The PDK used here is ASAP7 with modified .lib files: the timing, capacitance and power values were changed, while the .lef, .gds and wire RC files are unchanged. All results below are for the modified .lib, and differ from what the original PDK gives.

==> src/rtl/mc_ctrl.sv <==
// Multi-cycle main controller: captures the fetched word into IR, decodes it and
// sequences FETCH/DECODE/EXE/MEM/WB, driving PC-select, register-file, ALU and memory controls.
module mc_ctrl #(
    parameter int unsigned ILLEGAL_TRAP = 1
) (
    input  logic        clk,
    input  logic        reset,
    input  logic [31:0] instr,
    output logic        pc_we,
    output logic        npc_sel,
    output logic        j_sel,
    output logic        jr_sel,
    output logic        reg_we,
    output logic [1:0]  reg_dst,
    output logic        alu_src,
    output logic [1:0]  alu_op,
    output logic [1:0]  ext_op,
    output logic        mem_we,
    output logic [1:0]  mem_to_reg,
    output logic [2:0]  state,
    output logic        illegal,
    output logic [31:0] retired
);

    typedef enum logic [2:0] {
        StFetch  = 3'd0,
        StDecode = 3'd1,
        StExe    = 3'd2,
        StMem    = 3'd3,
        StWb     = 3'd4,
        StHalt   = 3'd5
    } state_e;

    typedef enum logic [3:0] {
        InsAddu,
        InsSubu,
        InsJr,
        InsOri,
        InsLui,
        InsLw,
        InsSw,
        InsBeq,
        InsJ,
        InsJal,
        InsIll
    } ins_e;

    state_e      state_q, state_d;
    logic [31:0] ir_q, ir_d;
    logic [31:0] retired_q, retired_d;

    ins_e        ins;
    logic [1:0]  dec_alu_op;
    logic        dec_alu_src;
    logic [1:0]  dec_ext_op;
    logic        alu_en;

    // Only opcode and funct steer the controller; the operand fields feed the datapath.
    logic unused_ir;
    assign unused_ir = ^ir_q[25:6];

    always_comb begin
        ins = InsIll;
        case (ir_q[31:26])
            6'b000000: begin
                case (ir_q[5:0])
                    6'b100001: ins = InsAddu;
                    6'b100011: ins = InsSubu;
                    6'b001000: ins = InsJr;
                    default:   ins = InsIll;
                endcase
            end
            6'b001101: ins = InsOri;
            6'b001111: ins = InsLui;
            6'b100011: ins = InsLw;
            6'b101011: ins = InsSw;
            6'b000100: ins = InsBeq;
            6'b000010: ins = InsJ;
            6'b000011: ins = InsJal;
            default:   ins = InsIll;
        endcase
    end

    always_comb begin
        dec_alu_op  = 2'd0;
        dec_alu_src = 1'b0;
        dec_ext_op  = 2'd0;
        case (ins)
            InsAddu: begin
                dec_alu_op = 2'd0;
                dec_ext_op = 2'd1;
            end
            InsLw, InsSw: begin
                dec_alu_op  = 2'd0;
                dec_alu_src = 1'b1;
                dec_ext_op  = 2'd1;
            end
            InsSubu, InsBeq: begin
                dec_alu_op  = 2'd1;
                dec_alu_src = 1'b0;
            end
            InsOri: begin
                dec_alu_op  = 2'd2;
                dec_alu_src = 1'b1;
                dec_ext_op  = 2'd0;
            end
            InsLui: begin
                dec_alu_op  = 2'd3;
                dec_alu_src = 1'b1;
                dec_ext_op  = 2'd2;
            end
            default: begin
                dec_alu_op  = 2'd0;
                dec_alu_src = 1'b0;
                dec_ext_op  = 2'd0;
            end
        endcase
    end

    always_comb begin
        state_d    = state_q;
        alu_en     = 1'b0;
        pc_we      = 1'b0;
        npc_sel    = 1'b0;
        j_sel      = 1'b0;
        jr_sel     = 1'b0;
        reg_we     = 1'b0;
        reg_dst    = 2'd0;
        mem_we     = 1'b0;
        mem_to_reg = 2'd0;
        illegal    = 1'b0;

        case (state_q)
            StFetch: begin
                state_d = StDecode;
            end
            StDecode: begin
                case (ins)
                    InsJ: begin
                        pc_we   = 1'b1;
                        j_sel   = 1'b1;
                        state_d = StFetch;
                    end
                    InsJr: begin
                        pc_we   = 1'b1;
                        jr_sel  = 1'b1;
                        state_d = StFetch;
                    end
                    InsJal: begin
                        state_d = StWb;
                    end
                    InsIll: begin
                        if (ILLEGAL_TRAP != 0) begin
                            state_d = StHalt;
                        end else begin
                            pc_we   = 1'b1;
                            state_d = StFetch;
                        end
                    end
                    default: begin
                        state_d = StExe;
                    end
                endcase
            end
            StExe: begin
                alu_en = 1'b1;
                case (ins)
                    InsBeq: begin
                        pc_we   = 1'b1;
                        npc_sel = 1'b1;
                        state_d = StFetch;
                    end
                    InsLw, InsSw: state_d = StMem;
                    default:      state_d = StWb;
                endcase
            end
            StMem: begin
                alu_en = 1'b1;
                case (ins)
                    InsLw: state_d = StWb;
                    InsSw: begin
                        mem_we  = 1'b1;
                        pc_we   = 1'b1;
                        state_d = StFetch;
                    end
                    default: state_d = StFetch;
                endcase
            end
            StWb: begin
                alu_en  = 1'b1;
                pc_we   = 1'b1;
                reg_we  = 1'b1;
                state_d = StFetch;
                case (ins)
                    InsJal: begin
                        // Link value is PC+4 of the jal itself, so the PC must not move before WB.
                        j_sel      = 1'b1;
                        reg_dst    = 2'd2;
                        mem_to_reg = 2'd2;
                    end
                    InsLw: begin
                        reg_dst    = 2'd0;
                        mem_to_reg = 2'd1;
                    end
                    InsAddu, InsSubu: reg_dst = 2'd1;
                    default:          reg_dst = 2'd0;
                endcase
            end
            StHalt: begin
                illegal = 1'b1;
                state_d = StHalt;
            end
            default: begin
                state_d = StFetch;
            end
        endcase

        alu_op  = alu_en ? dec_alu_op : 2'd0;
        alu_src = alu_en ? dec_alu_src : 1'b0;
        ext_op  = alu_en ? dec_ext_op : 2'd0;

        // Reset aborts whatever is in flight, so nothing may strobe in that cycle.
        if (reset) begin
            pc_we      = 1'b0;
            npc_sel    = 1'b0;
            j_sel      = 1'b0;
            jr_sel     = 1'b0;
            reg_we     = 1'b0;
            reg_dst    = 2'd0;
            mem_we     = 1'b0;
            mem_to_reg = 2'd0;
            illegal    = 1'b0;
            alu_op     = 2'd0;
            alu_src    = 1'b0;
            ext_op     = 2'd0;
        end
    end

    always_comb begin
        ir_d      = (state_q == StFetch) ? instr : ir_q;
        retired_d = retired_q + {31'd0, pc_we};
    end

    always_ff @(posedge clk) begin
        if (reset) begin
            state_q   <= StFetch;
            ir_q      <= 32'd0;
            retired_q <= 32'd0;
        end else begin
            state_q   <= state_d;
            ir_q      <= ir_d;
            retired_q <= retired_d;
        end
    end

    assign state   = reset ? 3'd0 : state_q;
    assign retired = reset ? 32'd0 : retired_q;

endmodule

==> config.mk <==
export PLATFORM = asap7
export DESIGN_NAME = mc_ctrl
export DESIGN_NICKNAME = d
export VERILOG_FILES = /design/src/rtl/mc_ctrl.sv
export SDC_FILE = /design/constraint.sdc
export NUM_CORES = 1
export LEC_CHECK = 0
export ABC_AREA = 1
export CAP_MARGIN = 20
export CORE_ASPECT_RATIO = 2
export CORE_MARGIN = 3
export CORE_UTILIZATION = 23
export CORNER = TC
export DETAILED_ROUTE_END_ITERATION = 16
export DONT_BUFFER_PORTS = 1
export PLACE_DENSITY_LB_ADDON = 0.25
export SLEW_MARGIN = 10
export SYNTH_ARGS = -nofsm -noshare
export SYNTH_HDL_FRONTEND = slang
export SYNTH_SLANG_ARGS = --single-unit
export TC_NLDM_LIB_FILES = /design/modified/asap7sc7p5t_AO_RVT_TT_nldm_211120.lib /design/modified/asap7sc7p5t_INVBUF_RVT_TT_nldm_220122.lib /design/modified/asap7sc7p5t_OA_RVT_TT_nldm_211120.lib /design/modified/asap7sc7p5t_SIMPLE_RVT_TT_nldm_211120.lib /design/modified/asap7sc7p5t_SEQ_RVT_TT_nldm_220123.lib
==> constraint.sdc <==
# times in ps, capacitances in fF
create_clock -name clk -period 520 [get_ports clk]
set_input_delay 52 -clock clk [delete_from_list [all_inputs] [get_ports clk]]
set_output_delay 52 -clock clk [all_outputs]
set_load 2 [all_outputs]
==> asap7_excerpts/config.mk <==
# Some lines of asap7/config.mk
# The design's config.mk overrides what is set with ?=.
export DONT_USE_CELLS          = *x1p*_ASAP7* *xp*_ASAP7*
export DONT_USE_CELLS          += SDF* ICG*
export MIN_ROUTING_LAYER       ?= M2
export MIN_CLK_ROUTING_LAYER   ?= M4
export MAX_ROUTING_LAYER       ?= M7
==> asap7_excerpts/tech.lef <==
# Some lines of asap7/lef/asap7_tech_1x_201209.lef
LAYER M2
  TYPE ROUTING ;
  DIRECTION HORIZONTAL ;
  WIDTH 0.018 ;
  PITCH 0.045 0.036 ;
END M2
LAYER M3
  TYPE ROUTING ;
  DIRECTION VERTICAL ;
  PITCH 0.036 ;
  WIDTH 0.018 ;
END M3
LAYER M4
  TYPE ROUTING ;
  DIRECTION HORIZONTAL ;
  PITCH 0.048 ;
  WIDTH 0.024 ;
END M4
LAYER M5
  TYPE ROUTING ;
  DIRECTION VERTICAL ;
  PITCH 0.048 ;
  WIDTH 0.024 ;
END M5
LAYER M6
  TYPE ROUTING ;
  DIRECTION HORIZONTAL ;
  PITCH 0.064 ;
  WIDTH 0.032 ;
END M6
LAYER M7
  TYPE ROUTING ;
  DIRECTION VERTICAL ;
  PITCH 0.064 ;
  WIDTH 0.032 ;
  TYPE ROUTING ;
  DIRECTION VERTICAL ;
END M7
# Some lines of asap7/lef/asap7sc7p5t_28_R_1x_220121a.lef
SITE asap7sc7p5t
  CLASS CORE ;
  SIZE 0.054 BY 0.270 ;
END asap7sc7p5t
==> asap7_excerpts/setRC.tcl <==
# Some lines of asap7/setRC.tcl
# Resistance in kohm and capacitance in fF, per um of wire. Final timing uses extracted values instead.
set_layer_rc -layer M2 -resistance 4.62311E-02 -capacitance 1.84542E-01
set_layer_rc -layer M3 -resistance 3.63251E-02 -capacitance 1.53955E-01
set_layer_rc -layer M4 -resistance 2.03083E-02 -capacitance 1.89434E-01
set_layer_rc -layer M5 -resistance 1.93005E-02 -capacitance 1.71593E-01
set_layer_rc -layer M6 -resistance 1.18619E-02 -capacitance 1.76146E-01
set_layer_rc -layer M7 -resistance 1.25311E-02 -capacitance 1.47030E-01
set_wire_rc -signal -resistance 3.23151E-02 -capacitance 1.73323E-01
set_wire_rc -clock -resistance 5.13971E-02 -capacitance 1.44549E-01
==> asap7_excerpts/modified/cells.lib <==
/* modified .lib (not the original values) */
/* Excerpt of the modified library that the flow read. Cells: for some kinds of gate, the type with
   the most total area after synthesis of run 1. It also covers part of the worst setup path after
   layout of run 1. Delay tables are given for some arcs of that path, cut to the rows and columns
   near its slews and loads. Further tables are examples, with their first few index points only.
   All files have the units and conditions of the first. Other cells, attributes and tables are
   omitted. */
/* /design/modified/asap7sc7p5t_AO_RVT_TT_nldm_211120.lib (modified) */
library (asap7sc7p5t_AO_RVT_TT_nldm_211120) {
  delay_model : table_lookup;
  capacitive_load_unit (1,ff);
  leakage_power_unit : "1pW";
  time_unit : "1ps";
  voltage_unit : "1V";
  input_threshold_pct_fall : 50;
  input_threshold_pct_rise : 50;
  nom_voltage : 0.7;
  output_threshold_pct_fall : 50;
  output_threshold_pct_rise : 50;
  slew_lower_threshold_pct_fall : 10;
  slew_lower_threshold_pct_rise : 10;
  slew_upper_threshold_pct_fall : 90;
  slew_upper_threshold_pct_rise : 90;
  lu_table_template (delay_template_7x7_x1) {
    variable_1 : input_net_transition;
    variable_2 : total_output_net_capacitance;
  }
  cell (AOI21x1_ASAP7_75t_R) {
    area : 0.11664;
    leakage_power () {
      value : 234.874;
    }
    pin (Y) {
      direction : output;
      function : "(!A1 * !B) + (!A2 * !B)";
      max_capacitance : 23.04;
      timing () {
        related_pin : "A1";
        timing_sense : negative_unate;
        timing_type : combinational;
        cell_fall (delay_template_7x7_x1) {
          index_1 ("10, 20, 40, 80");
          index_2 ("1.44, 2.88");
          values ( \
            "15.0663, 20.4562", \
            "19.1904, 24.7946", \
            "25.0029, 32.3228", \
            "32.568, 42.1655" \
          );
        }
      }
    }
    pin (A1) {
      direction : input;
      capacitance : 1.03464;
    }
    pin (A2) {
      direction : input;
      capacitance : 0.895859;
    }
    pin (B) {
      direction : input;
      capacitance : 1.05496;
    }
  }
}
/* /design/modified/asap7sc7p5t_INVBUF_RVT_TT_nldm_220122.lib (modified) */
library (asap7sc7p5t_INVBUF_RVT_TT_nldm_211120) {
  lu_table_template (delay_template_7x7_x1) {
    variable_1 : input_net_transition;
    variable_2 : total_output_net_capacitance;
  }
  cell (BUFx2_ASAP7_75t_R) {
    area : 0.0729;
    leakage_power () {
      value : 324.694;
    }
    pin (Y) {
      direction : output;
      function : "A";
      max_capacitance : 92.16;
    }
    pin (A) {
      direction : input;
      capacitance : 0.587707;
    }
  }
  cell (BUFx3_ASAP7_75t_R) {
    area : 0.08748;
    pin (Y) {
      direction : output;
      function : "A";
      max_capacitance : 92.16;
      timing () {
        related_pin : "A";
        timing_sense : positive_unate;
        timing_type : combinational;
        cell_fall (delay_template_7x7_x1) {
          index_1 ("20, 40");
          index_2 ("2.88, 5.76, 11.52");
          values ( \
            "24.7211, 28.5323, 35.1656", \
            "31.1688, 35.1063, 41.9376" \
          );
        }
      }
    }
    pin (A) {
      direction : input;
      capacitance : 0.692549;
    }
  }
  cell (INVx1_ASAP7_75t_R) {
    area : 0.04374;
    leakage_power () {
      value : 85.4352;
    }
    pin (Y) {
      direction : output;
      function : "!A";
      max_capacitance : 46.08;
    }
    pin (A) {
      direction : input;
      capacitance : 0.576533;
    }
  }
  cell (INVx3_ASAP7_75t_R) {
    area : 0.0729;
    pin (Y) {
      direction : output;
      function : "!A";
      max_capacitance : 92.16;
      timing () {
        related_pin : "A";
        timing_sense : negative_unate;
        timing_type : combinational;
        cell_fall (delay_template_7x7_x1) {
          index_1 ("20, 40, 80");
          index_2 ("1.44, 2.88, 5.76, 11.52");
          values ( \
            "8.46993, 11.0977, 15.12, 21.6552", \
            "11.0106, 14.6673, 20.19, 28.44", \
            "14.2183, 19.316, 26.9982, 38.4054" \
          );
        }
      }
    }
    pin (A) {
      direction : input;
      capacitance : 1.64318;
    }
  }
}
/* /design/modified/asap7sc7p5t_OA_RVT_TT_nldm_211120.lib (modified) */
library (asap7sc7p5t_OA_RVT_TT_nldm_211120) {
  lu_table_template (delay_template_7x7_x1) {
    variable_1 : input_net_transition;
    variable_2 : total_output_net_capacitance;
  }
  cell (OA211x2_ASAP7_75t_R) {
    area : 0.11664;
    leakage_power () {
      value : 182.213;
    }
    pin (Y) {
      direction : output;
      function : "(A1 * B * C) + (A2 * B * C)";
      max_capacitance : 92.16;
      timing () {
        related_pin : "A1";
        timing_sense : positive_unate;
        timing_type : combinational;
        cell_rise (delay_template_7x7_x1) {
          index_1 ("5, 10");
          index_2 ("1.44, 2.88, 5.76");
          values ( \
            "38.8133, 44.9903, 55.3033", \
            "40.8922, 47.0768, 57.3777" \
          );
        }
      }
    }
    pin (A1) {
      direction : input;
      capacitance : 0.654043;
    }
    pin (A2) {
      direction : input;
      capacitance : 0.692657;
    }
    pin (B) {
      direction : input;
      capacitance : 0.527708;
    }
    pin (C) {
      direction : input;
      capacitance : 0.541968;
    }
  }
}
/* /design/modified/asap7sc7p5t_SIMPLE_RVT_TT_nldm_211120.lib (modified) */
library (asap7sc7p5t_SIMPLE_RVT_TT_nldm_211120) {
  lu_table_template (delay_template_7x7_x1) {
    variable_1 : input_net_transition;
    variable_2 : total_output_net_capacitance;
  }
  power_lut_template (power_template_7x7_x1) {
    variable_1 : input_transition_time;
    variable_2 : total_output_net_capacitance;
  }
  cell (AND2x2_ASAP7_75t_R) {
    area : 0.08748;
    leakage_power () {
      value : 253.138;
    }
    pin (Y) {
      direction : output;
      function : "(A * B)";
      max_capacitance : 92.16;
      timing () {
        related_pin : "A";
        timing_sense : positive_unate;
        timing_type : combinational;
        cell_rise (delay_template_7x7_x1) {
          index_1 ("5, 10, 20");
          index_2 ("1.44, 2.88");
          values ( \
            "22.5648, 26.7258", \
            "23.9714, 28.1198", \
            "26.6522, 30.7934" \
          );
        }
      }
    }
    pin (A) {
      direction : input;
      capacitance : 0.662157;
    }
    pin (B) {
      direction : input;
      capacitance : 0.721061;
    }
  }
  cell (NAND2x1_ASAP7_75t_R) {
    area : 0.08748;
    leakage_power () {
      value : 156.013;
    }
    pin (Y) {
      direction : output;
      function : "(!A) + (!B)";
      max_capacitance : 46.08;
      internal_power () {
        related_pin : "B";
        rise_power (power_template_7x7_x1) {
          index_1 ("5, 10");
          index_2 ("0.72, 1.44, 2.88");
          values ( \
            "0.25788, 0.268139, 0.276447", \
            "0.247735, 0.255772, 0.265069" \
          );
        }
      }
    }
    pin (A) {
      direction : input;
      capacitance : 1.31694;
    }
    pin (B) {
      direction : input;
      capacitance : 1.31714;
    }
  }
  cell (NAND2x2_ASAP7_75t_R) {
    area : 0.1458;
    pin (Y) {
      direction : output;
      function : "(!A) + (!B)";
      max_capacitance : 92.16;
      timing () {
        related_pin : "A";
        timing_sense : negative_unate;
        timing_type : combinational;
        cell_rise (delay_template_7x7_x1) {
          index_1 ("40, 80");
          index_2 ("1.44, 2.88, 5.76");
          values ( \
            "20.7666, 24.7777, 31.4444", \
            "28.3249, 33.9877, 42.9694" \
          );
        }
      }
    }
    pin (A) {
      direction : input;
      capacitance : 2.55633;
    }
    pin (B) {
      direction : input;
      capacitance : 2.71256;
    }
  }
  cell (NOR2x1_ASAP7_75t_R) {
    area : 0.08748;
    leakage_power () {
      value : 118.991;
    }
    pin (Y) {
      direction : output;
      function : "(!A * !B)";
      max_capacitance : 46.08;
      timing () {
        related_pin : "A";
        timing_sense : negative_unate;
        timing_type : combinational;
        cell_rise (delay_template_7x7_x1) {
          index_1 ("5, 10, 20");
          index_2 ("0.72, 1.44");
          values ( \
            "14.0542, 18.3027", \
            "16.3311, 20.6131", \
            "19.9461, 24.711" \
          );
        }
      }
    }
    pin (A) {
      direction : input;
      capacitance : 1.35184;
    }
    pin (B) {
      direction : input;
      capacitance : 1.37319;
    }
  }
  cell (OR3x1_ASAP7_75t_R) {
    area : 0.08748;
    leakage_power () {
      value : 112.617;
    }
    pin (Y) {
      direction : output;
      function : "(A) + (B) + (C)";
      max_capacitance : 46.08;
      timing () {
        related_pin : "A";
        timing_sense : positive_unate;
        timing_type : combinational;
        cell_fall (delay_template_7x7_x1) {
          index_1 ("10, 20");
          index_2 ("5.76, 11.52");
          values ( \
            "42.8757, 60.4612", \
            "45.5085, 63.1249" \
          );
        }
      }
      internal_power () {
        related_pin : "C";
        rise_power (power_template_7x7_x1) {
          index_1 ("5, 10");
          index_2 ("0.72, 1.44, 2.88");
          values ( \
            "0.13234, 0.137877, 0.142654", \
            "0.12746, 0.132895, 0.138539" \
          );
        }
      }
    }
    pin (A) {
      direction : input;
      capacitance : 0.585594;
    }
    pin (B) {
      direction : input;
      capacitance : 0.547531;
    }
    pin (C) {
      direction : input;
      capacitance : 0.547815;
    }
  }
  cell (XOR2x2_ASAP7_75t_R) {
    area : 0.16038;
    leakage_power () {
      value : 279.975;
    }
    pin (Y) {
      direction : output;
      function : "(A * !B) + (!A * B)";
      max_capacitance : 92.16;
      timing () {
        related_pin : "A";
        timing_sense : positive_unate;
        timing_type : combinational;
        when : "!B";
        cell_rise (delay_template_7x7_x1) {
          index_1 ("5, 10");
          index_2 ("1.44, 2.88");
          values ( \
            "28.8926, 33.7927", \
            "30.4057, 35.3024" \
          );
        }
      }
    }
    pin (A) {
      direction : input;
      capacitance : 0.819545;
    }
    pin (B) {
      direction : input;
      capacitance : 0.865108;
    }
  }
}
/* /design/modified/asap7sc7p5t_SEQ_RVT_TT_nldm_220123.lib (modified) */
library (asap7sc7p5t_SEQ_RVT_TT_nldm_220123) {
  lu_table_template (delay_template_7x7) {
    variable_1 : input_net_transition;
    variable_2 : total_output_net_capacitance;
  }
  power_lut_template (passive_power_template_7x1) {
    variable_1 : input_transition_time;
  }
  cell (DFFHQNx1_ASAP7_75t_R) {
    area : 0.2916;
    leakage_power () {
      value : 466.366;
    }
    pin (QN) {
      direction : output;
      function : "IQN";
      max_capacitance : 46.08;
    }
    pin (CLK) {
      direction : input;
      capacitance : 0.655136;
      internal_power () {
        when : "(!D * !QN)";
        fall_power (passive_power_template_7x1) {
          index_1 ("5, 10");
          values ( \
            "0.573837, 0.570405" \
          );
        }
      }
    }
    pin (D) {
      direction : input;
      capacitance : 0.771174;
    }
    ff (IQN,IQNN) {
      clocked_on : "CLK";
      next_state : "!D";
    }
  }
  cell (DFFHQNx2_ASAP7_75t_R) {
    area : 0.30618;
    pin (QN) {
      direction : output;
      function : "IQN";
      max_capacitance : 92.16;
      timing () {
        related_pin : "CLK";
        timing_sense : non_unate;
        timing_type : rising_edge;
        cell_fall (delay_template_7x7) {
          index_1 ("20, 40, 80");
          index_2 ("2.88, 5.76");
          values ( \
            "64.6492, 73.5727", \
            "70.0251, 78.9522", \
            "77.4498, 86.3777" \
          );
        }
      }
    }
    pin (CLK) {
      direction : input;
      capacitance : 0.655305;
    }
    pin (D) {
      direction : input;
      capacitance : 0.77146;
    }
    ff (IQN,IQNN) {
      clocked_on : "CLK";
      next_state : "!D";
    }
  }
}
Results with the modified .lib:
# Word-level counts from Yosys, hierarchy flattened
# Cells that the tools add are included.
dict set report classes {
  reduce_logical 10
  n_mux 44
  eq_ne 25
  add_sub_neg 1
}
# cell n
set ops {}
lappend ops {{32-bit by 1-bit adder with 32-bit output} 1}
lappend ops {{32-bit two-way mux} 1}
lappend ops {{4-bit one-hot mux with 8 select lines} 1}
lappend ops {{6-bit equality test (second input constant)} 4}
lappend ops {{1-bit two-way mux} 22}
lappend ops {{6-bit by 4-bit equality test with 1-bit output (second input constant)} 3}
lappend ops {{4-bit by 3-bit equality test with 1-bit output (second input constant)} 4}
lappend ops {{2-bit two-way mux} 8}
lappend ops {{3-bit one-hot mux with 5 select lines} 1}
lappend ops {{4-bit equality test (second input constant)} 3}
lappend ops {{6-bit by 2-bit equality test with 1-bit output (second input constant)} 2}
lappend ops {{2-bit one-hot mux with 2 select lines} 3}
lappend ops {{4-bit one-hot mux with 3 select lines} 1}
lappend ops {{3-bit one-hot mux with 3 select lines} 1}
lappend ops {{4-bit by 2-bit equality test with 1-bit output (second input constant)} 2}
lappend ops {{2-bit OR reduction} 4}
lappend ops {{3-bit by 2-bit equality test with 1-bit output (second input constant)} 2}
lappend ops {{3-bit equality test (second input constant)} 2}
lappend ops {{6-bit by 3-bit equality test with 1-bit output (second input constant)} 1}
lappend ops {{6-bit zero test} 1}
lappend ops {{3-bit two-way mux} 2}
lappend ops {{2-bit one-hot mux with 3 select lines} 1}
lappend ops {{3-bit one-hot mux with 2 select lines} 1}
lappend ops {{3-bit OR reduction} 2}
lappend ops {{7 further kinds} 7}
dict set report word_totals {
  output_inout_bits 51
  word_cells 83
  inputBits 34
  reg_bits 67
}

# Longest topological paths before layout
# Gate-level depths: netlist of run 1.
dict set report depth {
  ltp_word 9
  depth_mapped 18
  depth_no_buf 16
}

# Worst setup path before layout of run 1
# Ideal clock, no wire load.
dict set report synth_timing {
  kind {register to register}
  startpoint {reg ir_q[28]}
  endpoint {reg retired_q[7]}
  n_path_buf 2
  setup_slack_ps 81.9
  t_required_ps 500.8
  arrival_ps 418.8
  period_less_slack_ps 438.1
  path_stages_with_launch 17
  setup_time_ps 19.2
  path_cell_list {DFFHQNx1 INVx2 NAND2x1 OR3x1 BUFx6f NAND2x2 INVx3 NAND3x2 INVx3 AOI21x1 NAND2x1 NAND2x1 AOI21x1 BUFx6f OR4x1 XOR2x2 AND2x2}
}
dict set report synth_between {
  elab_chain_len 8
  elab_cells_between_ends 20
  classes_between {add/sub: 1; eq/ne: 11; mux: 6; reduce/logical: 2}
}
# element line_no
set synth_rtl {}
lappend synth_rtl {{from (decl)} 49} ;# logic [31:0] ir_q, ir_d;
lappend synth_rtl {{from (signal assigned)} 251} ;# ir_q <= ir_d;
lappend synth_rtl {{6-bit by 2-bit equality test with 1-bit output (tied with other cells)} 64} ;# case (ir_q[31:26])
lappend synth_rtl {{4-bit one-hot mux with 8 select lines *} 64}
lappend synth_rtl {{4-bit by 2-bit equality test with 1-bit output or 4-bit equality test (tied branches)} 138} ;# case (ins)
lappend synth_rtl {{2-bit OR reduction (no line)} n/a}
lappend synth_rtl {{1-bit two-way mux} 138}
lappend synth_rtl {{1-bit one-hot mux with 4 select lines *} 133} ;# case (state_q)
lappend synth_rtl {{1-bit two-way mux *} 223} ;# if (reset) begin
lappend synth_rtl {{32-bit by 1-bit adder with 32-bit output *} 241} ;# retired_d = retired_q + {31'd0, pc_we};
lappend synth_rtl {{to (signal assigned)} 252} ;# retired_q <= retired_d;
lappend synth_rtl {{to (decl)} 50} ;# logic [31:0] retired_q, retired_d;
# Every way passes the cells marked *; elsewhere a longest branch is shown, timed or not.
# A chain may end at the register's enable or synchronous reset.

# Worst setup path after layout of run 1
dict set report layout_timing {
  startpoint {reg ir_q[28]}
  endpoint {reg retired_q[26]}
}
# Same word-level chain as after synthesis.

# The excerpt's cells in the synthesized netlist of run 1
# cell_type n area_um2
set synth_cells_by_type {}
lappend synth_cells_by_type {DFFHQNx1 47 13.705}
lappend synth_cells_by_type {NAND2x1 88 7.698}
lappend synth_cells_by_type {OR3x1 64 5.599}
lappend synth_cells_by_type {INVx1 110 4.811}
lappend synth_cells_by_type {AOI21x1 28 3.266}
lappend synth_cells_by_type {OA211x2 12 1.400}
lappend synth_cells_by_type {XOR2x2 6 0.962}
lappend synth_cells_by_type {BUFx2 13 0.948}
lappend synth_cells_by_type {AND2x2 9 0.787}
lappend synth_cells_by_type {NAND2x2 3 0.437}
lappend synth_cells_by_type {NOR2x1 4 0.350}
lappend synth_cells_by_type {BUFx3 2 0.175}
lappend synth_cells_by_type {INVx3 2 0.146}
lappend synth_cells_by_type {{types not in the excerpt (18)} 93 9.958}
lappend synth_cells_by_type {{all cells} 481 50.243}

# Slew, load and delay along the final worst setup path of run 1
# With extracted wires. A load is pins plus wire; the timer also models wire resistance, so a delay can differ from the table's value at that load.
dict set report layout_launch {
  kind {register to register}
  launch_clock_arrival_ps 64.1
}
# cell_type pins edge_in_out input_wire_delay_ps in_slew_ps load_cap_fF arc_delay_ps out_arrival_ps
set layout_arcs {}
lappend layout_arcs {DFFHQNx2 {CLK to QN} {rise to fall} 0.0 31.9 5.64 76.2 140.3}
lappend layout_arcs {INVx2 {A to Y} {fall to rise} 0.4 38.8 2.62 18.9 159.6}
lappend layout_arcs {NAND2x1 {B to Y} {rise to fall} 0.2 21.8 0.67 10.0 169.8}
lappend layout_arcs {OR3x1 {A to Y} {fall to fall} 0.1 15.1 7.27 48.5 218.3}
lappend layout_arcs {NAND2x2 {A to Y} {fall to rise} 0.6 53.1 1.67 23.9 242.9}
lappend layout_arcs {INVx3 {A to Y} {rise to fall} 0.1 23.6 5.46 15.3 258.4}
lappend layout_arcs {NAND3x2 {A to Y} {fall to rise} 0.5 18.5 2.45 16.5 275.3}
lappend layout_arcs {INVx3 {A to Y} {rise to fall} 0.2 26.3 2.74 11.9 287.4}
lappend layout_arcs {AOI21x1 {A2 to Y} {fall to rise} 0.2 12.9 2.91 26.9 314.5}
lappend layout_arcs {NAND2x1 {B to Y} {rise to fall} 0.3 43.1 2.13 19.8 334.6}
lappend layout_arcs {NAND2x1 {B to Y} {fall to rise} 0.2 24.2 1.79 19.0 353.9}
lappend layout_arcs {AOI21x1 {A1 to Y} {rise to fall} 0.2 23.2 1.69 21.1 375.2}
lappend layout_arcs {BUFx3 {A to Y} {fall to fall} 0.2 24.3 6.03 29.7 405.0}
lappend layout_arcs {OR4x1 {A to Y} {fall to fall} 1.2 19.8 4.23 46.2 452.4}
lappend layout_arcs {BUFx3 {A to Y} {fall to fall} 0.6 37.4 8.43 35.6 488.5}
lappend layout_arcs {OR4x1 {A to Y} {fall to fall} 4.2 29.7 1.11 36.6 529.3}
lappend layout_arcs {AOI21x1 {A1 to Y} {fall to rise} 0.1 15.6 0.82 16.4 545.8}
dict set report layout_path_end {
  arrival_ps 545.8
  t_required_ps 567.4
  setup_slack_ps 21.5
}

Results with the modified .lib:
==> flow_metrics.py, run 1 <==
metrics = {
    "grt": {
        "grt_max_degree": 41,
        "grt_first_pass_wirelength_um": 2010,
        "grt_overflow": 0,
        "grtUsageTotal_pct": 3.715,
        "grt_pass1_vias": 3567,
    },
    "routing": {
        "dr_wl_m4_um": 176,
        "wl_m2_um": 425,
        "top_layer": "M5",
        "via_per_inst": 5.947,
        "dr.pass1.iters": 4,
        "totalWireLength_um": 1370,
        "dr_wl_m3_um": 737,
        "drtIter0Drc": 64,
        "num_vias": 3717,
        "drc": 0,
        "wl_per_cell_um": 2.192,
        "drtAntennaViolNets": 0,
    },
    "final_layout": {
        "final_core_util_pct": 25.21,
        "final_cell_mix": "INVx1 (109), NAND2x1 (88), OR3x1 (64)",
        "layout-drive-gt1-share_pct": 16.91,
        "layout-area-overhead-vs-synth_pct": 7.312,
        "final_common_cell": "INVx1",
        "final_net_count": 508,
        "antenna_cells": 0,
    },
    "yosys": {
        "yosys.area_share.simple_pct": 42.80,
        "synth_top_area_cell": "DFFHQNx1",
        "synth-compound-area-share_pct": 13.70,
        "netlist.area_leader.share_pct": 27.28,
        "synth-seq-area-share_pct": 27.28,
        "synth_comb_area_leader": "simple AND/OR/NAND/NOR gates",
        "synthAdderAreaFrac_pct": 0,
        "synth_seq_cells": 47,
        "syn_area_um2": 50.24,
        "avgSynthCellArea_um2": 0.1045,
        "synthCells": 481,
        "synth_nets": 515,
        "synth-xor-area-share_pct": 1.915,
        "yosysWarnings": 1,
        "synthTopCellsByArea": "DFFHQNx1 (27%), NAND2x1 (15%), OR3x1 (11%)",
        "synth_cell_type_count": 31,
    },
    "pwr": {
        "pwr-share-seq_pct": 36.1,
        "intPower_mw": 0.2477,
        "power_density_nw_per_um2": 8266,
        "clkPwrFrac_pct": 15.0,
        "pwr-share-comb_pct": 49.0,
        "ir_worst_vdd_uv": 2151,
        "net-switching-power_mw": 0.1979,
        "p_leak_nw": 73.84,
        "power_mw": 0.4457,
        "switching_share_pct": 44.40,
    },
    "job": {
        "drv_cap": 0,
    },
    "timing": {
        "rsz0062_at_grt": "no",
        "clock_skew_ps": 5.637,
        "slew_viol_final": 0,
        "min_period_over_period_pct": 95.86,
        "maxSlewHeadroom_pct": 19.21,
        "setup_viol": 0,
        "period_needed_ps": 498.5,
        "tns_ps": 0,
        "hold_viol_final": 0,
        "fmax_ghz": 2.006,
        "worst_pin_slew_ps": 258.5,
    },
    "cts": {
        "clk_latency_ps": 65,
        "cts.path.max_buffers": 2,
        "root_buffer": "BUFx4",
        "path_clk_slew_ps": 32,
        "numCtsBuffers": 5,
        "numClockSinks": 47,
        "cts_max_level": 2,
        "cts_tree": "done",
    },
    "floorplanning": {
        "die_x_um": 16.45,
        "io_pins": 85,
        "fp.coreArea_um2": 213.9,
        "die_y_um": 26.90,
        "dieArea_um2": 442.5,
        "start_util_pct": 23.49,
        "row_count": 76,
    },
    "setup_path": {
        "path_cells": "INVx2 -> NAND2x1 -> OR3x1 -> NAND2x2 -> INVx3 -> NAND3x2 -> INVx3 -> AOI21x1 -> NAND2x1 -> NAND2x1 -> AOI21x1 -> BUFx3 -> OR4x1 -> BUFx3 -> OR4x1 -> AOI21x1",
        "critical-path-top-delay-family": "simple AND/OR/NAND/NOR gates",
        "end_kind": "flip-flop",
        "cp-start-kind": "flip-flop",
        "crit_path_max_incr_delay_ps": 76,
        "crit_slowest_cell": "DFFHQNx2",
        "crit_buf_inv": 5,
        "cp_data_arrival_time_ps": 546,
        "crit_path_max_fanout": 10,
        "crit_type": "flip-flop to flip-flop",
        "required_ps": 567,
    },
    "outcome": {
        "outcome": "completed",
    },
    "placed_design": {
        "dpl.hpwl_um": 1109,
        "portBuffers": 0,
        "place_congestion": 0.5241,
    },
    "hold_path": {
        "hold_class": "input pin to flip-flop",
    },
}
[registers in the layout (all words and copies together), names as in the netlist]
name       count
retired_q     32
ir_q          12
state_q        3
[path summary, 6_finish.rpt]
check,start,end,cells after the start,slack (ps)
setup / recovery,ir_q[28]$_SDFFE_PP0P_,retired_q[26]$_SDFF_PP0_,16,22
hold / removal,instr[28],ir_q[28]$_SDFFE_PP0P_,1,14
setup reg to reg,ir_q[28]$_SDFFE_PP0P_,retired_q[26]$_SDFF_PP0_,16,22
hold reg to reg,retired_q[27]$_SDFF_PP0_,retired_q[28]$_SDFF_PP0_,2,73
[cell usage after synthesis, drive strengths merged]
library cell	n
OR5	2
AO21	9
AND4	2
OA21	6
INV	116
NOR2	4
NAND2	91
OA211	12
AND3	3
OAI21	6
OR3	67
XOR2	6
OR4	36
BUF	21
DFFHQN	47
AOI21	28
NAND3	5
OR2	10
AO32	1
AND2	9
[worst reg2reg max path, stage delays in order (launching register included)]
cell      delay (ps)
DFFHQNx2          76
INVx2             19
NAND2x1           10
OR3x1             49
NAND2x2           25
INVx3             15
NAND3x2           17
INVx3             12
AOI21x1           27
NAND2x1           20
NAND2x1           19
AOI21x1           21
BUFx3             30
OR4x1             47
BUFx3             36
OR4x1             41
AOI21x1           16
[through the flow]
| stage | cells | cell area, um2 | hold WS (ps) | worst slack [ps] |
|---|---|---|---|---|
| floorplan | 481 | 50.24 | 69.00 | 81.94 |
| global placement | 617 | 53.13 | 56.85 | 25.66 |
| detailed placement | 617 | 53.13 | 56.52 | 22.86 |
| CTS | 625 | 53.89 | 11.88 | 16.03 |
| global route | 625 | 53.92 | 9.292 | 1.165 |
| finish | 625 | 53.92 | 13.98 | 21.55 |
[cells by family after synthesis]
| kind of cell | count (synthesis) |
|---|---|
| buf+inv | 137 |
| simple gates | 229 |
| compound gates | 62 |
| flops | 47 |
| xor+xnor | 6 |
[metal layers]
| layer | vias to the layer above | track usage [%] |
|---|---|---|
| M7 | - | 0 |
| M6 | 0 | 0 |
| M5 | 0 | 0.9784 |
| M4 | 25 | 2.588 |
| M3 | 163 | 8.368 |
| M2 | 2008 | 6.000 |
| M1 | 1521 | - |
[layout make-up]
class                      count  area (um2)
fill                        1061       159.9
multi-input combinational    297       29.36
sequential                    47       13.72
inverter                     116       5.205
tap                          152       4.432
clock buffer                   6      0.5978
timing repair buffer           7      0.5978
[power by group through the flow]
| stage | clock network, mW | registers, mW | logic, mW |
|---|---|---|---|
| final | 0.0667 | 0.161 | 0.218 |
| after global routing | 0.0717 | 0.162 | 0.231 |
| after CTS | 0.0689 | 0.161 | 0.219 |
| after detailed placement | 0 | 0.166 | 0.215 |
| after global placement | 0 | 0.165 | 0.213 |
| after floorplan | 0 | 0.161 | 0.210 |
[what timing repair did]
item,CTS,global route
hold endpoints to repair,23,0
gates resized for setup,0,2
setup endpoints to repair,1,5
pin swaps,1,0
setup buffers,1,0
hold buffers,1,0
(Power assumes the default switching activity.)
==> run 2, diff against run 1 <==
- PLACE_DENSITY_LB_ADDON: 0.25 -> 0.3
Results with the modified .lib:
==> run 2 against run 1 <==
Compared with the run above:
- core utilization grew 0.23 points
- hold slack lost 0.53 ps
- register-to-register slack is essentially flat
- critical path type unchanged
==> flow_metrics.py, run 2 (synthesis gave the netlist of run 1 again) <==
metrics = {
    "timing": {
        "min_period_over_period_pct": 95.82,
        "hold_viol_final": 0,
        "tns_ps": 0,
        "maxSlewHeadroom_pct": 20.50,
        "worst_pin_slew_ps": 254.4,
        "fmax_ghz": 2.007,
        "clock_skew_ps": 5.044,
        "layout_setup_ws_ps": 21.72,
        "slew_viol_final": 0,
        "rsz0062_at_grt": "no",
        "period_needed_ps": 498.3,
        "setup_viol": 0,
    },
    "cts": {
        "clk_latency_ps": 65,
        "cts_max_level": 2,
        "cts.path.max_buffers": 2,
        "root_buffer": "BUFx4",
        "path_clk_slew_ps": 33,
        "numCtsBuffers": 5,
        "cts_tree": "done",
        "numClockSinks": 47,
    },
    "final_layout": {
        "antenna_cells": 0,
        "layout-area-overhead-vs-synth_pct": 8.270,
        "final_common_cell": "INVx1",
        "final_net_count": 511,
        "final_cell_mix": "INVx1 (109), NAND2x1 (88), OR3x1 (64)",
        "final_cells": 630,
        "final_core_util_pct": 25.44,
        "fill_cells": 1056,
        "largest_reg_flops": 32,
        "largest_register": "retired_q",
        "reg.largest.list": "retired_q (32), ir_q (12), state_q (3)",
        "layout-drive-gt1-share_pct": 17.57,
    },
    "job": {
        "drv_cap": 0,
    },
    "placed_design": {
        "place_congestion": 0.5014,
        "portBuffers": 0,
        "placed_cells": 619,
        "dpl.hpwl_um": 1114,
        "pre_cts_slack_ps": 10.53,
    },
    "routing": {
        "wl_per_cell_um": 2.127,
        "via_per_inst": 5.844,
        "totalWireLength_um": 1340,
        "dr.pass1.iters": 4,
        "num_vias": 3682,
        "drtIter0Drc": 73,
        "drc": 0,
        "drtAntennaViolNets": 0,
    },
    "floorplanning": {
        "row_count": 76,
        "die_y_um": 26.90,
        "dieArea_um2": 442.5,
        "fp.coreArea_um2": 213.9,
        "io_pins": 85,
        "start_util_pct": 23.49,
        "die_x_um": 16.45,
    },
    "pwr": {
        "power_density_nw_per_um2": 8387,
        "p_leak_nw": 75.89,
        "power_mw": 0.4562,
        "ir_worst_vdd_uv": 2064,
    },
    "setup_path": {
        "crit_path_end": "retired_q[26]$_SDFF_PP0_",
        "crit_slowest_cell": "DFFHQNx2",
        "crit_type": "flip-flop to flip-flop",
        "r2r_slack_ps": 22,
        "path_cells": "OR2x2 -> OR3x2 -> NAND2x2 -> INVx3 -> NAND3x2 -> INVx3 -> AOI21x1 -> NAND2x1 -> NAND2x1 -> AOI21x1 -> BUFx6f -> OR4x1 -> BUFx3 -> OR4x1 -> AOI21x1",
        "cp_common_cell": "AOI21x1",
        "crit_buf_inv": 4,
        "critical-path-top-delay-family": "simple AND/OR/NAND/NOR gates",
        "rr_endpoint": "retired_q[26]$_SDFF_PP0_",
        "crit_path_max_incr_delay_ps": 81,
        "reg2reg_depth": 15,
        "required_ps": 568,
        "cp-start-kind": "flip-flop",
        "r2r_start": "ir_q[29]$_SDFFE_PP0P_",
        "critical_path_depth": 15,
        "cp_data_arrival_time_ps": 546,
        "end_kind": "flip-flop",
        "crit_path_max_fanout": 10,
        "crit_path_start": "ir_q[29]$_SDFFE_PP0P_",
    },
    "grt": {
        "grt_first_pass_wirelength_um": 1987,
        "grtUsageTotal_pct": 3.644,
        "grt_overflow": 0,
        "grt_max_degree": 33,
        "grt_pass1_vias": 3615,
    },
    "outcome": {
        "outcome": "completed",
    },
    "hold_path": {
        "hold_class": "input pin to flip-flop",
    },
}
-- run 2: cell types whose count changed in the layout (fill, tap and decap cells not counted), sizes merged --
cell / delta
BUF: +4
INV: +1
-- run 2: cell type report --
cell class / instances / area, um2 / share of cell area (%)
flip-flops and latches: 47 / 13.72 / 25.22
well taps: 152 / 4.432 / 8.148
clock inverters: 1 / 0.08748 / 0.1608
inverters: 116 / 5.205 / 9.568
multi-input cells: 297 / 29.35 / 53.95
repair buffers: 10 / 0.9185 / 1.689
clock buffers: 7 / 0.6853 / 1.260
-- run 2: per-layer routing --
layer | GRT usage (%) | vias to the layer above | wire length [um] | share of wire, %
M1 | - | 1529 | - | -
M2 | 5.790 | 1964 | 400 | 30
M3 | 8.368 | 158 | 741 | 55
M4 | 2.346 | 31 | 167 | 12
M5 | 1.040 | 0 | 31 | 2.3
M6 | 0 | 0 | 0 | 0
M7 | 0 | - | 0 | 0
-- run 2: timing repair --
| action | 4_1_cts | 5_1_grt |
|---|---|---|
| setup buffers | 2 | 0 |
| pin swaps | 2 | 0 |
| hold buffers | 1 | 0 |
| setup endpoints to repair | 1 | 3 |
| endpoints found under the hold margin | 23 | 0 |
| resized for setup | 0 | 1 |
-- run 2: worst register-to-register path: cells and delay by family (launching register included) --
family / cells / stage delay, ps
buf+inv: 4 / 94
simple gates: 8 / 232
compound gates: 3 / 74
flops: 1 / 81
-- run 2: worst min-delay path by stage --
stage | start | endpoint | slack [ps] | cells past startpoint
2_1_floorplan | reset | retired_q[14]$_SDFF_PP0_ | 69 | 2
3_3_place_gp | reset | retired_q[10]$_SDFF_PP0_ | 59 | 1
3_5_place_dp | reset | retired_q[10]$_SDFF_PP0_ | 62 | 1
4_1_cts | instr[31] | ir_q[31]$_SDFFE_PP0P_ | 11 | 1
5_1_grt | instr[30] | ir_q[30]$_SDFFE_PP0P_ | 9 | 1
6_report | instr[29] | ir_q[29]$_SDFFE_PP0P_ | 13 | 1
-- run 2: power by group --
group | switching, mW | internal (mW)
sequential | 0.0245 | 0.136
clock | 0.0451 | 0.0276
combinational | 0.131 | 0.0923
-- run 2: per-stage QoR --
| step | hold WS, ps | instance area, um2 |
|---|---|---|
| 6_report | 13.45 | 54.40 |
| 5_1_grt | 8.954 | 54.40 |
| 4_1_cts | 10.89 | 54.38 |
| 3_5_place_dp | 62.14 | 53.30 |
| 3_3_place_gp | 59.11 | 53.30 |
| 2_1_floorplan | 69.00 | 50.24 |
==> run 3, diff against run 2 <==
- ABC_AREA: 1 -> default
Results with the modified .lib:
==> run 3 against run 2 <==
Compared with the run above:
- flip-flop and latch count unchanged
- setup slack improved by 2.2 ps
- clock-buffer cell count is 1 higher
- synthesized area down 11%
==> flow_metrics.py, run 3 <==
metrics = {
    "yosys": {
        "synth-seq-area-share_pct": 30.53,
        "synth-compound-area-share_pct": 13.28,
        "yosys.area_share.simple_pct": 42.06,
        "yosys-top-cells-count": "NOR2x1 (54), DFFHQNx1 (47), OR3x1 (30)",
        "synth-xor-area-share_pct": 6.203,
        "synth_comb_area_leader": "simple AND/OR/NAND/NOR gates",
        "syn_area_um2": 44.89,
        "yosysWarnings": 1,
        "synth_seq_cells": 47,
        "synthCells": 375,
        "synth_top_area_cell": "DFFHQNx1",
        "synthTopCellsByArea": "DFFHQNx1 (31%), NOR2x1 (11%), OR3x1 (5.8%)",
        "synthAdderAreaFrac_pct": 0,
        "avgSynthCellArea_um2": 0.1197,
        "synth_cell_type_count": 33,
        "synth_top_flop_cell": "DFFHQNx1",
        "async_reset_ff_share_pct": 0,
        "yosysMostFrequentCell": "NOR2x1",
        "synth_nets": 409,
        "netlist.area_leader.share_pct": 30.53,
    },
    "cts": {
        "path_clk_slew_ps": 35,
        "root_buffer": "BUFx4",
        "cts.path.max_buffers": 2,
        "cts_tree": "done",
        "numCtsBuffers": 5,
        "clk_latency_ps": 65,
        "numClockSinks": 47,
        "cts_max_level": 2,
    },
    "floorplanning": {
        "fp.coreArea_um2": 191.1,
        "die_x_um": 15.88,
        "io_pins": 85,
        "dieArea_um2": 409.0,
        "row_count": 72,
        "start_util_pct": 23.50,
        "die_y_um": 25.76,
    },
    "final_layout": {
        "layout-area-overhead-vs-synth_pct": 10.39,
        "layout-drive-gt1-share_pct": 24.66,
        "largest_reg_flops": 32,
        "antenna_cells": 0,
        "largest_register": "retired_q",
        "final_common_cell": "NOR2x1",
        "final_cell_mix": "NOR2x1 (54), DFFHQNx1 (45), OR3x1 (30)",
        "reg.largest.list": "retired_q (32), ir_q (12), state_q (3)",
        "final_net_count": 402,
        "fill_cells": 863,
    },
    "grt": {
        "grt_first_pass_wirelength_um": 1773,
        "grtUsageTotal_pct": 3.483,
        "grt_overflow": 0,
        "grt_pass1_vias": 3055,
        "grt_max_degree": 51,
    },
    "timing": {
        "tns_ps": 0,
        "clock_skew_ps": 5.814,
        "min_period_over_period_pct": 95.41,
        "slew_viol_final": 0,
        "setup_viol": 0,
        "period_needed_ps": 496.1,
        "rsz0062_at_grt": "no",
        "worst_pin_slew_ps": 234.2,
        "hold_viol_final": 0,
        "fmax_ghz": 2.016,
        "maxSlewHeadroom_pct": 26.82,
    },
    "routing": {
        "totalWireLength_um": 1221,
        "dr.pass1.iters": 4,
        "dr_wl_m4_um": 210,
        "num_vias": 3253,
        "drtIter0Drc": 59,
        "wl_per_cell_um": 2.380,
        "via_per_inst": 6.341,
        "wl_m2_um": 370,
        "drtAntennaViolNets": 0,
        "drc": 0,
        "dr_wl_m3_um": 619,
    },
    "placed_design": {
        "place_congestion": 0.5304,
        "dpl.hpwl_um": 972,
        "portBuffers": 0,
    },
    "setup_path": {
        "crit_path_max_fanout": 8,
        "crit_buf_inv": 2,
        "rr_endpoint": "retired_q[8]$_SDFF_PP0_",
        "critical-path-top-delay-family": "simple AND/OR/NAND/NOR gates",
        "crit_path_max_incr_delay_ps": 79,
        "required_ps": 468,
        "cp-start-kind": "flip-flop",
        "r2r_start": "ir_q[29]$_SDFFE_PP0P_",
        "crit_slowest_cell": "DFFHQNx2",
        "crit_type": "flip-flop to output pin",
        "r2r_slack_ps": 27,
        "cp_data_arrival_time_ps": 444,
        "path_cells": "BUFx3 -> AND2x2 -> NAND2x1 -> OA33x2 -> AND5x2 -> AOI211x1 -> BUFx5 -> OR2x2 -> NOR2x1",
        "end_kind": "output pin",
        "reg2reg_depth": 11,
    },
    "pwr": {
        "pwr-share-seq_pct": 29.2,
        "power_mw": 0.5535,
        "clkPwrFrac_pct": 20.7,
        "p_leak_nw": 67.70,
        "intPower_mw": 0.3286,
        "power_density_nw_per_um2": 11170,
        "switching_share_pct": 40.62,
        "pwr-share-comb_pct": 50.2,
        "ir_worst_vdd_uv": 4023,
        "net-switching-power_mw": 0.2249,
    },
    "outcome": {
        "outcome": "completed",
    },
    "hold_path": {
        "hold_depth": 2,
        "worstHoldEndpoint": "retired_q[22]$_SDFF_PP0_",
        "hold_class": "input pin to flip-flop",
        "min_from": "reset",
    },
    "job": {
        "drv_cap": 0,
    },
}
## run 3: cell types whose count changed after synthesis, moves of 6 or more
cell / before / now
OR4x1: 30 / 21
OR4x2: 6 / 0
NOR2x1: 4 / 54
OR3x1: 64 / 30
OR5x1: 1 / 11
AND3x1: 3 / 24
AOI21x1: 28 / 2
NAND2x1: 88 / 22
INVx1: 110 / 28
AND2x2: 9 / 18
## run 3: final cells by class
cell class | instances | area, um2 | share of cell area [%]
inverters | 28 | 1.225 | 2.471
multi-input cells | 272 | 27.63 | 55.75
flip-flops and latches | 47 | 13.73 | 27.71
repair buffers | 14 | 1.298 | 2.618
clock buffers | 8 | 1.473 | 2.971
well taps | 144 | 4.199 | 8.473
## run 3: repair_timing
item / in CTS / in global routing
resized for setup: 2 / 1
gates cloned: 0 / 0
hold buffers: 0 / 1
endpoints found under the setup margin: 1 / 1
setup buffers: 1 / 4
hold endpoints to repair: 0 / 1
pin swaps: 0 / 0
## run 3: stage by stage
| step | instances | hold WS [ps] | instance area (um2) | utilization [%] | setup slack [ps] |
|---|---|---|---|---|---|
| finish | 513 | 1.822 | 49.56 | 25.94 | 23.87 |
| global placement | 499 | 71.02 | 47.46 | 24.84 | 19.23 |
| CTS | 508 | 1.905 | 49.05 | 25.67 | 0.8195 |
| detailed placement | 499 | 72.14 | 47.46 | 24.84 | 17.86 |
| global route | 513 | -0.8526 | 49.56 | 25.94 | 7.548 |
| floorplan | 375 | 69.73 | 44.89 | - | 35.57 |
## run 3: worst max path at each step
| stage | endpoint | slack [ps] | start | cells past startpoint |
|---|---|---|---|---|
| 6_report | pc_we | 24 | ir_q[29]$_SDFFE_PP0P_ | 9 |
| 3_5_place_dp | retired_q[8]$_SDFF_PP0_ | 18 | ir_q[29]$_SDFFE_PP0P_ | 8 |
| 2_1_floorplan | retired_q[9]$_SDFF_PP0_ | 36 | ir_q[29]$_SDFFE_PP0P_ | 10 |
| 3_3_place_gp | retired_q[8]$_SDFF_PP0_ | 19 | ir_q[29]$_SDFFE_PP0P_ | 8 |
| 4_1_cts | pc_we | 0.8 | ir_q[29]$_SDFFE_PP0P_ | 9 |
| 5_1_grt | pc_we | 8 | ir_q[29]$_SDFFE_PP0P_ | 9 |
## run 3: cells by family (layout without fill, tap and decap cells)
group,count (synthesis),count (layout)
AND/OR/NAND/NOR,201,201
XOR/XNOR,17,17
flip-flops,47,47
AO/OA/AOI/OAI,54,54
buffers and inverters,56,50
## run 3: power groups by stage
stage                     logic [mW]  registers, mW  clock network, mW
after floorplan                0.250          0.155                  0
after global placement         0.253          0.168                  0
after detailed placement       0.254          0.168                  0
after CTS                      0.257          0.162              0.116
after global routing           0.292          0.163              0.119
final                          0.278          0.161              0.115
## run 3: metal layers
layer	global-route usage [%]	part of all wire, %	up-vias
M2	5.811	30	1767
M4	3.151	17	26
M1	-	-	1285
M6	0	0	0
M7	0	0	-
M5	0.7010	1.6	0
M3	7.325	51	175
## run 3: worst reg2reg max path, delay by kind of cell (launching register included)
kind,cells,stage delay (ps)
DFF,1,79
AOI/OAI and AO/OA,3,123
and+or+nand+nor,5,185
buffers and inverters,3,94
